`config.mk`:
```
export PLATFORM = ihp-sg13g2
export DESIGN_NAME = ant_pheromone_table
export DESIGN_NICKNAME = d
export VERILOG_FILES = /design/src/rtl/ant_pheromone_table_pkg.sv /design/src/rtl/ant_argmax_select.sv /design/src/rtl/ant_pheromone_table.sv
export SDC_FILE = /design/constraint.sdc
export NUM_CORES = 2
export LEC_CHECK = 0
export BUFFER_PORTS_ARGS = -buffer_cell sg13g2_buf_2
export CORE_MARGIN = 20
export CORE_UTILIZATION = 65
export CTS_CLUSTER_SIZE = 6
export DETAILED_ROUTE_END_ITERATION = 8
export GPL_ROUTABILITY_DRIVEN = 0
export HOLD_SLACK_MARGIN = 0.08
export PLACE_DENSITY = 0.84
export SYNTH_ARGS = -nofsm -noshare
export SYNTH_HDL_FRONTEND = slang
export SYNTH_SLANG_ARGS = --single-unit
```
`constraint.sdc`:
```
create_clock -name i_clk -period 5.5 [get_ports i_clk]
set_clock_uncertainty 0.15 [all_clocks]
set_input_delay 0 -clock i_clk [delete_from_list [all_inputs] [get_ports i_clk]]
set_output_delay 0 -clock i_clk [all_outputs]
set_load 0.01 [all_outputs]
```
`src/rtl/ant_pheromone_table_pkg.sv`:
```
// Shared types and default constants for the ant-colony pheromone table.
// The FSM enum and the default-sized index types live here.
package ant_pheromone_table_pkg;

  localparam int NODES_D       = 16;
  localparam int PORTS_D       = 5;
  localparam int PH_W_D        = 8;
  localparam int PH_MIN_D      = 0;
  localparam int PH_MAX_D      = 255;
  localparam int PH_INIT_D     = 128;
  localparam int DELTA_INC_D   = 4;
  localparam int DELTA_DEC_D   = 1;
  localparam int EVAP_PERIOD_D = 1024;
  localparam int EVAP_STEP_D   = 1;

  typedef logic [PH_W_D-1:0]          ph_t;
  typedef logic [$clog2(NODES_D)-1:0] dest_t;
  typedef logic [$clog2(PORTS_D)-1:0] port_t;

  typedef enum logic {
    IDLE,
    SWEEP
  } state_e;

endpackage

```
`src/rtl/ant_argmax_select.sv`:
```
// Combinational argmax over neighbour ports 1..PORTS-1, skipping the parent.
// Ties go to the lowest index; nothing above zero selects port 0.
module ant_argmax_select #(
  parameter int PORTS = 5,
  parameter int PH_W  = 8
) (
  input  logic [(PORTS-1)*PH_W-1:0] i_vals,
  input  logic [$clog2(PORTS)-1:0]  i_parent,
  output logic [PORTS-1:0]          o_onehot,
  output logic [PH_W-1:0]           o_value
);

  int              best_p;
  logic [PH_W-1:0] best_v;
  logic [PH_W-1:0] cur_v;

  always_comb begin
    best_p = 0;
    best_v = '0;
    cur_v  = '0;
    for (int p = 1; p < PORTS; p++) begin
      cur_v = i_vals[(p-1)*PH_W +: PH_W];
      if (p != int'(i_parent) && cur_v > best_v) begin
        best_v = cur_v;
        best_p = p;
      end
    end
    o_value = best_v;
    for (int p = 0; p < PORTS; p++) begin
      o_onehot[p] = (p == best_p);
    end
  end

endmodule

```
`src/rtl/ant_pheromone_table.sv`:
```
// Per-destination pheromone table with reinforcement updates,
// argmax next-hop lookup and periodic evaporation sweeps.
module ant_pheromone_table
  import ant_pheromone_table_pkg::*;
#(
  parameter int NODES       = NODES_D,
  parameter int PORTS       = PORTS_D,
  parameter int PH_W        = PH_W_D,
  parameter int PH_MIN      = PH_MIN_D,
  parameter int PH_MAX      = PH_MAX_D,
  parameter int PH_INIT     = PH_INIT_D,
  parameter int DELTA_INC   = DELTA_INC_D,
  parameter int DELTA_DEC   = DELTA_DEC_D,
  parameter int EVAP_PERIOD = EVAP_PERIOD_D,
  parameter int EVAP_STEP   = EVAP_STEP_D
) (
  input  logic                     i_clk,
  input  logic                     i_reset_n,
  input  logic                     i_lookup_valid,
  input  logic [$clog2(NODES)-1:0] i_lookup_dest,
  input  logic [$clog2(PORTS)-1:0] i_lookup_parent,
  input  logic                     i_update_valid,
  input  logic [$clog2(NODES)-1:0] i_update_dest,
  input  logic [$clog2(PORTS)-1:0] i_update_port,
  output logic                     o_ready,
  output logic                     o_next_valid,
  output logic [PORTS-1:0]         o_next_output,
  output logic [PH_W-1:0]          o_next_value
);

  localparam int DW = $clog2(NODES);
  localparam int EW = $clog2(EVAP_PERIOD);

  typedef logic [PH_W-1:0] ph_w_t;

  ph_w_t tab_q [NODES][1:PORTS-1];
  ph_w_t tab_d [NODES][1:PORTS-1];

  state_e          state_q, state_d;
  logic [EW-1:0]   evap_q, evap_d;
  logic [DW-1:0]   row_q, row_d;

  logic            nv_q;
  logic [PORTS-1:0] no_q;
  ph_w_t           nval_q;

  logic                     lk_acc;
  logic                     upd_acc;
  logic [(PORTS-1)*PH_W-1:0] row_flat;
  logic [PORTS-1:0]         sel_oh;
  ph_w_t                    sel_v;
  logic [PORTS-1:0]         res_oh;
  ph_w_t                    res_v;

  function automatic ph_w_t sat_inc(input ph_w_t v);
    logic [PH_W:0] s;
    s = {1'b0, v} + (PH_W+1)'(DELTA_INC);
    if (s > (PH_W+1)'(PH_MAX)) return ph_w_t'(PH_MAX);
    return s[PH_W-1:0];
  endfunction

  function automatic ph_w_t sat_dec(input ph_w_t v,
                                    input int   step);
    logic [PH_W:0] s;
    s = {1'b0, v} - (PH_W+1)'(step);
    if (s[PH_W] || s[PH_W-1:0] < ph_w_t'(PH_MIN))
      return ph_w_t'(PH_MIN);
    return s[PH_W-1:0];
  endfunction

  assign lk_acc  = i_lookup_valid & o_ready;
  assign upd_acc = i_update_valid & o_ready;

  always_comb begin
    state_d = state_q;
    evap_d  = evap_q;
    row_d   = row_q;
    o_ready = 1'b0;
    unique case (state_q)
      IDLE: begin
        o_ready = 1'b1;
        if (evap_q == EW'(EVAP_PERIOD-1)) begin
          evap_d  = '0;
          row_d   = '0;
          state_d = SWEEP;
        end else begin
          evap_d = evap_q + EW'(1);
        end
      end
      SWEEP: begin
        if (row_q == DW'(NODES-1)) begin
          row_d   = '0;
          state_d = IDLE;
        end else begin
          row_d = row_q + DW'(1);
        end
      end
      default: state_d = IDLE;
    endcase
  end

  // Updates and sweeps never coincide: updates need o_ready.
  always_comb begin
    tab_d = tab_q;
    if (upd_acc) begin
      for (int p = 1; p < PORTS; p++) begin
        if (p == int'(i_update_port))
          tab_d[i_update_dest][p] = sat_inc(tab_q[i_update_dest][p]);
        else
          tab_d[i_update_dest][p] =
            sat_dec(tab_q[i_update_dest][p], DELTA_DEC);
      end
    end
    if (state_q == SWEEP) begin
      for (int p = 1; p < PORTS; p++) begin
        tab_d[row_q][p] = sat_dec(tab_q[row_q][p], EVAP_STEP);
      end
    end
  end

  always_comb begin
    row_flat = '0;
    for (int p = 1; p < PORTS; p++) begin
      row_flat[(p-1)*PH_W +: PH_W] = tab_q[i_lookup_dest][p];
    end
  end

  ant_argmax_select #(
    .PORTS (PORTS),
    .PH_W  (PH_W)
  ) u_sel (
    .i_vals   (row_flat),
    .i_parent (i_lookup_parent),
    .o_onehot (sel_oh),
    .o_value  (sel_v)
  );

  // A row sitting entirely at the floor routes to the local port.
  always_comb begin
    res_oh = sel_oh;
    res_v  = sel_v;
    if (sel_v <= ph_w_t'(PH_MIN)) begin
      res_oh    = '0;
      res_oh[0] = 1'b1;
      res_v     = ph_w_t'(PH_MIN);
    end
  end

  always_ff @(posedge i_clk or negedge i_reset_n) begin
    if (!i_reset_n) begin
      state_q <= IDLE;
      evap_q  <= '0;
      row_q   <= '0;
      nv_q    <= 1'b0;
      no_q    <= '0;
      nval_q  <= '0;
      for (int n = 0; n < NODES; n++) begin
        for (int p = 1; p < PORTS; p++) begin
          tab_q[n][p] <= ph_w_t'(PH_INIT);
        end
      end
    end else begin
      state_q <= state_d;
      evap_q  <= evap_d;
      row_q   <= row_d;
      nv_q    <= lk_acc;
      no_q    <= lk_acc ? res_oh : '0;
      nval_q  <= lk_acc ? res_v : '0;
      tab_q   <= tab_d;
    end
  end

  assign o_next_valid  = nv_q;
  assign o_next_output = no_q;
  assign o_next_value  = nval_q;

endmodule

```
## Yosys cells after proc, flatten, opt, wreduce, memory -nomap -nowiden

Index checks and enable logic that the tools add are counted.

- Register bits after elaboration: 541
- Bits of input ports: 18
- Output and inout port bits: 15
- Logic and storage cells: 268

- Add/subtract/negate cells: 14
- Magnitude comparators: 14
- Equal/unequal tests: 15
- Mux-type cells: 142
- Bitwise logic cells: 6
- Reductions and logical operators: 7

Operator list:

| cell | number |
|---|---|
| bitwise mux 512 bit | 12 |
| 2-to-1 mux 512 bit | 9 |
| demux 32 bit (select 4 bit) | 8 |
| 2-to-1 mux 8 bit | 52 |
| binary-select mux 32 bit (select 4 bit) | 3 |
| 2-to-1 mux 32 bit | 8 |
| subtractor 8 x 1 -> 9 bit, second input constant | 8 |
| 2-to-1 mux 24 bit | 2 |
| adder 8 x 3 -> 9 bit, second input constant | 4 |
| > comparator 9 x 8 -> 1 bit, second input constant | 4 |
| 2-to-1 mux 1 bit | 36 |
| zero test 32 bit | 1 |
| 2-to-1 mux 16 bit | 2 |
| > comparator 8 bit | 3 |
| >= comparator 5 bit, second input constant | 3 |
| NOT 4 -> 5 bit | 3 |
| equality test 3 bit, first input constant | 4 |
| adder 10 x 1 -> 10 bit, second input constant | 1 |
| equality test 10 bit, second input constant | 1 |
| less-than comparator 5 x 1 -> 1 bit, second input constant | 2 |
| 2-to-1 mux 10 bit | 1 |
| 2-to-1 mux 5 bit | 2 |
| equality test 2 x 3 -> 1 bit, first input constant | 3 |
| != test 3 bit, first input constant | 3 |
| 15 further kinds | 23 |

## Longest topological paths before layout

- Depth after elaboration: 29
- Depth in mapped cells: 28
- Depth with buffers taken out: 18

## Modules after synthesis

A second synthesis with hierarchy kept.

- Cell total of the unflattened synthesis: 3,951
- Area, all modules: 73,833.3 um^2

Modules (own cells, without submodules):

| module | instances | cells an instance | area each (um^2) | seq. area each (um^2) |
|---|---|---|---|---|
| ant_pheromone_table | 1 | 3,635 | 70,490.0 | 26,502.9 |
| ant_argmax_select | 1 | 316 | 3,343.3 | 0.0 |

## Least setup slack after synthesis

No wires, ideal clock.

- Path type: input -> register
- From: input i_lookup_dest[2]
- To: register no_q[1] (netlist: o_next_output[1])
- Setup time: 130 ps
- Data arrival time: 3,069 ps
- Data required time: 5,220 ps
- Path slack: 2,151 ps
- Stages: 27
- Buffers on the path: 9
- Cell sequence: buf_8 > buf_16 > mux4_1 > a22oi_1 > and2_1 > buf_2 > and4_1 > nand4_1 > nand2_1 > nand4_1 > a221oi_1 > buf_2 > or3_1 > buf_8 > mux2_1 > buf_4 > a221oi_1 > nand4_1 > a221oi_1 > buf_4 > buf_16 > mux2_1 > a22oi_1 > or3_1 > buf_2 > nand4_1 > nor3_2

- Cells in the longest elaborated chain, start to end: 19
- Elaborated cells between the ends (all ways): 24
- Classes of those cells: order compare (5); eq/ne (1); mux (13); bitwise (1); reduce/logical (4)

RTL lines:

| element | RTL line | source |
|---|---|---|
| start, declared | ant_pheromone_table.sv:20 | `input logic [$clog2(NODES)-1:0] i_lookup_dest,` |
| NOT 4 -> 5 bit (implied by the code) * | ant_pheromone_table.sv:124 | `row_flat[(p-1)*PH_W +: PH_W] = tab_q[i_lookup_dest][p];` |
| binary-select mux 32 bit (select 4 bit) * | ant_pheromone_table.sv:124 |  |
| 2-to-1 mux 32 bit (implied by the code) * (2 in series) | ant_pheromone_table.sv:124 |  |
| > comparator 8 x 1 -> 1 bit | ant_argmax_select.sv:23 | `if (p != int'(i_parent) && cur_v > best_v) begin` |
| logical AND 1 bit | ant_argmax_select.sv:23 |  |
| 2-to-1 mux 8 bit | ant_argmax_select.sv:23 |  |
| > comparator 8 bit | ant_argmax_select.sv:23 |  |
| logical AND 1 bit | ant_argmax_select.sv:23 |  |
| (+2 left out) | - |  |
| logical AND 1 bit | ant_argmax_select.sv:23 |  |
| 2-to-1 mux 8 bit | ant_argmax_select.sv:23 |  |
| > comparator 8 bit | ant_argmax_select.sv:23 |  |
| logical AND 1 bit | ant_argmax_select.sv:23 |  |
| 2-to-1 mux 8 bit / 2-to-1 mux 3 bit (equally long branches) | ant_argmax_select.sv:23 |  |
| <= comparator 8 x 1 -> 1 bit / equality test 1 x 3 -> 1 bit (equally long branches) | ant_pheromone_table.sv:142, ant_argmax_select.sv:30 |  |
| 2-to-1 mux 5 bit * | ant_pheromone_table.sv:142 | `if (sel_v <= ph_w_t'(PH_MIN)) begin` |
| 2-to-1 mux 5 bit * | ant_pheromone_table.sv:167 | `no_q <= lk_acc ? res_oh : '0;` |
| end signal, assigned | ant_pheromone_table.sv:167 |  |
| end, declared | ant_pheromone_table.sv:44 | `logic [PORTS-1:0] no_q;` |

Mark *: on every way between the ends. The rest lies on a longest branch, timed or not. The select of a mux whose other input is x is not followed.
A chain may end at the register's enable or synchronous reset.

## Final worst setup path

- From: input i_lookup_dest[2]
- To: register nval_q[7] (netlist: o_next_value[7])

- Cells in the longest elaborated chain, start to end: 19

RTL lines:

| element | RTL line | source |
|---|---|---|
| NOT 4 -> 5 bit (implied by the code) * | ant_pheromone_table.sv:124 |  |
| binary-select mux 32 bit (select 4 bit) * | ant_pheromone_table.sv:124 |  |
| 2-to-1 mux 32 bit (implied by the code) * (2 in series) | ant_pheromone_table.sv:124 |  |
| > comparator 8 x 1 -> 1 bit | ant_argmax_select.sv:23 |  |
| logical AND 1 bit | ant_argmax_select.sv:23 |  |
| 2-to-1 mux 8 bit | ant_argmax_select.sv:23 |  |
| > comparator 8 bit | ant_argmax_select.sv:23 |  |
| logical AND 1 bit | ant_argmax_select.sv:23 |  |
| (+2 left out) | - |  |
| logical AND 1 bit | ant_argmax_select.sv:23 |  |
| 2-to-1 mux 8 bit | ant_argmax_select.sv:23 |  |
| > comparator 8 bit | ant_argmax_select.sv:23 |  |
| logical AND 1 bit | ant_argmax_select.sv:23 |  |
| 2-to-1 mux 8 bit * | ant_argmax_select.sv:23 |  |
| <= comparator 8 x 1 -> 1 bit | ant_pheromone_table.sv:142 |  |
| 2-to-1 mux 8 bit * | ant_pheromone_table.sv:142 |  |
| 2-to-1 mux 8 bit * | ant_pheromone_table.sv:168 | `nval_q <= lk_acc ? res_v : '0;` |
| end signal, assigned | ant_pheromone_table.sv:168 |  |
| end, declared | ant_pheromone_table.sv:45 | `ph_w_t nval_q;` |

Marked as above.

==> results.md <==
* CTS H-Tree Depth at 4
* Syn Inst Count at 4395
* Drt pass-1 iters at 5
* Crit path kind: in2reg
* Rel. slew slack at 53.05%
* Skew-Pair Late Insertion Delay at 0.36 ns
* Initial Util at 65.70%
* Clock Pin Slew Worst Setup and Hold Paths at 0.02 ns
* Min-delay worst type: reg2reg
* Crit path required time at 5.58 ns
* Number of port buffers at 32
* Worst setup EP type: register
* Wl on Metal2 at 83640 um
* Site row count at 88
* Area growth from synthesis to layout at 7.495%
* Combinational power share at 29.3%
* CTS Buf Count at 108
* # IOs at 33
* Setup violators final at 0
* Main area contributors after synthesis: dfrbpq_1 36%, mux4_1 24%, o21ai_1 7.4%, a21oi_1 7.0%, nand2_1 6.0%
* Simple-Gate Fraction of Synth Area at 15.63%
* Clock network fraction of design power at 24.0%
* Startpoint Class: input port
* Failing checks: fanout limit
* TritonCTS clock tree: built
* Initial DRC count at 4110
* Avg Cell Area, Syn at 16.69 sq um
* Final min period at 4.565 ns
* Via density per instance at 8.352
* Post-CTS Repair Setup Buffers at 0
* Critical Path AT at 4.64 ns
* Maxcap violations at 0
* Synth Cell Area at 73330 sq um
* Clk sinks at 541
* Leakage power at 2631 nW
* Dpl hpwl at 142400 um
* RSZ-0062 raised after global routing: no
* Total global-route track usage at 17.01%
* Nets at 4674
* Post-Route WL at 191800 um
* Max-fanout violation count at 1
* P_int at 0.01274 W
* CP max FO at 8
* Distinct cells, synth at 37
* Worst-Margin Slew at 1.177 ns
* Depth of the most critical reg-to-reg path at 21
* Dpl ws at 0.7484 ns
* Fill cells at 4682
* # Taps at 0
* Vias in the first global route at 34856
* Max Freq at 219.0 MHz
* Synth area leader: dfrbpq_1
* Switching Power at 0.005507 W
* Post-Route Setup TNS at 0 ns
* Post-synth top area share at 36.14%
* DR WL Metal3 at 81170 um
* Register area share after synthesis at 36.14%
* Power per Cell Area at 231.5 nW/um^2
* Final Non-Filler Cells at 4661
* Post-route setup slack at 0.9347 ns
* Final Max Tran Viols at 0
* Hold depth at 1
* Placed Cells at 4537
* Hold_ws at 0.1253 ns
* Fraction of the mapped netlist area in compound gates at 15.21%
* Die width at 375.9 um
* Most common cell after layout, fill and taps aside: buf_1
* Status: complete, but fails checks
* Largest family of logic cells by synthesized area: multiplexers
* XOR/XNOR share of the synthesized area at 0.8512%
* Die Y at 375.9 um
* Die area at 141300 sq um
* Worst vdd ir at 0.01293 V
* DRT antenna net count at 0
* Drt drc at 0
* Wire per inst at 41.16 um
* Root Driver: buf_16
* Hold Fails Final Rpt at 0
* Syn_nets at 4413
* Antenna diodes at 0
* Yosys reg bits at 541
* Metal4 WL at 26010 um
* Ys flop type: dfrbpq_1
* Core Area at 111600 sq um
* Largest net degree at the start of global routing at 17
* Global route overflow at 0
* Overall Power at 0.01825 W
* DR vias at 38927
* Mux share of post-synthesis cell area at 24.79%
* Initial antenna violation count at 0
* Fraction of layout cells with a size suffix above 1 at 3.669%
* Flop pwr share at 46.7%
* Switching part of the total at 30.18%
* Commonest non-fill, non-tap cells in the layout: 688 x buf_1, 603 x nand2_1, 595 x o21ai_1
* First-pass GRT wire length at 281200 um
* Clock buffer depth at 3
* Synth warn at 1
* Tcrit/Tclk final at 83.00%
## layout make-up
cell class / instances / area [sq um] / area share [%]
clock buffer: 113 / 5126 / 6.502
clock inverter: 2 / 16.33 / 0.02072
inverter: 41 / 226.8 / 0.2877
multi-input combinational: 3224 / 41420 / 52.54
sequential: 541 / 26500 / 33.62
timing repair buffer: 740 / 5536 / 7.023
## flip-flops by register name, indices dropped and copies added, names as in the netlist
register and cells:
row_q 4, o_next_value 8, o_next_output 5, o_next_valid 1
evap_q 10, tab_q 512, state_q 1
## timing repair
action | in CTS | in global routing
gates resized for setup | 0 | 0
endpoints found under the setup margin | 0 | 0
hold buffers | 9 | 0
endpoints found under the hold margin | 44 | 0
## kinds of logic after synthesis
family	Yosys count
DFF	541
buffers and inverters	630
muxes	496
AOI/OAI and AO/OA	1213
xor gates and xnor gates	43
and+or+nand+nor	1472
## power groups by stage
stage                     combinational, W  sequential, W  clock [W]
final                              0.00534        0.00853    0.00438
after global routing               0.00569        0.00861    0.00450
after CTS                          0.00519        0.00845    0.00434
after detailed placement           0.00509        0.00844          0
after global placement             0.00493        0.00838          0
after floorplan                    0.00423        0.00791          0
## cell usage after synthesis, drive strengths merged (37+ instances only)
master and n:
nand2 607, o21ai 595, buf 589, nor2 567, a21oi 563, dfrbpq 541, mux4 460, nor2b 90
and2 49, inv 41, a22oi 38, nor3 37
## layer usage
layer	vias up	track usage (%)	part of all wire (%)
Metal5	-	0.1003	0.53
Metal3	3325	25.57	42
Metal4	106	2.385	14
Metal2	18435	41.85	44
Metal1	17061	-	-
## worst max-delay path, stage by stage
cell	delay, ns
buf_2	0.18
buf_4	0.17
buf_1	0.22
buf_1	0.26
mux4_1	0.19
a22oi_1	0.08
and2_1	0.25
nor2b_1	0.17
and3_1	0.14
o21ai_1	0.10
a21oi_1	0.10
a22oi_1	0.15
nor3_1	0.45
buf_1	0.26
mux2_1	0.20
a221oi_1	0.13
nand4_1	0.14
a221oi_1	0.33
buf_1	0.22
mux2_1	0.22
a22oi_1	0.14
nor3_2	0.08
buf_1	0.15
nor2_2	0.14
mux2_1	0.18
## metrics by stage
stage               utilization (%)  area [sq um]
finish                        70.63         78830
global route                  70.63         78830
CTS                           70.63         78830
detailed placement            65.89         73540
global placement              65.89         73540
floorplan                         -         73330
## path summary, 6_finish.rpt
path | from | to | slack (ns)
max | i_lookup_dest[2] | o_next_value[7]$_DFF_PN0_ | 0.93
min | evap_q[3]$_DFFE_PN0N_ | evap_q[3]$_DFFE_PN0N_ | 0.13
max reg2reg | tab_q[92]$_DFF_PN0_ | o_next_value[7]$_DFF_PN0_ | 1.08
min reg2reg | evap_q[3]$_DFFE_PN0N_ | evap_q[3]$_DFFE_PN0N_ | 0.13
max in group asynchronous | i_reset_n | evap_q[2]$_DFFE_PN0N_ | 3.51
min in group asynchronous | i_reset_n | tab_q[56]$_DFF_PN0_ | 0.18
Power figures use the tool's default switching activity.
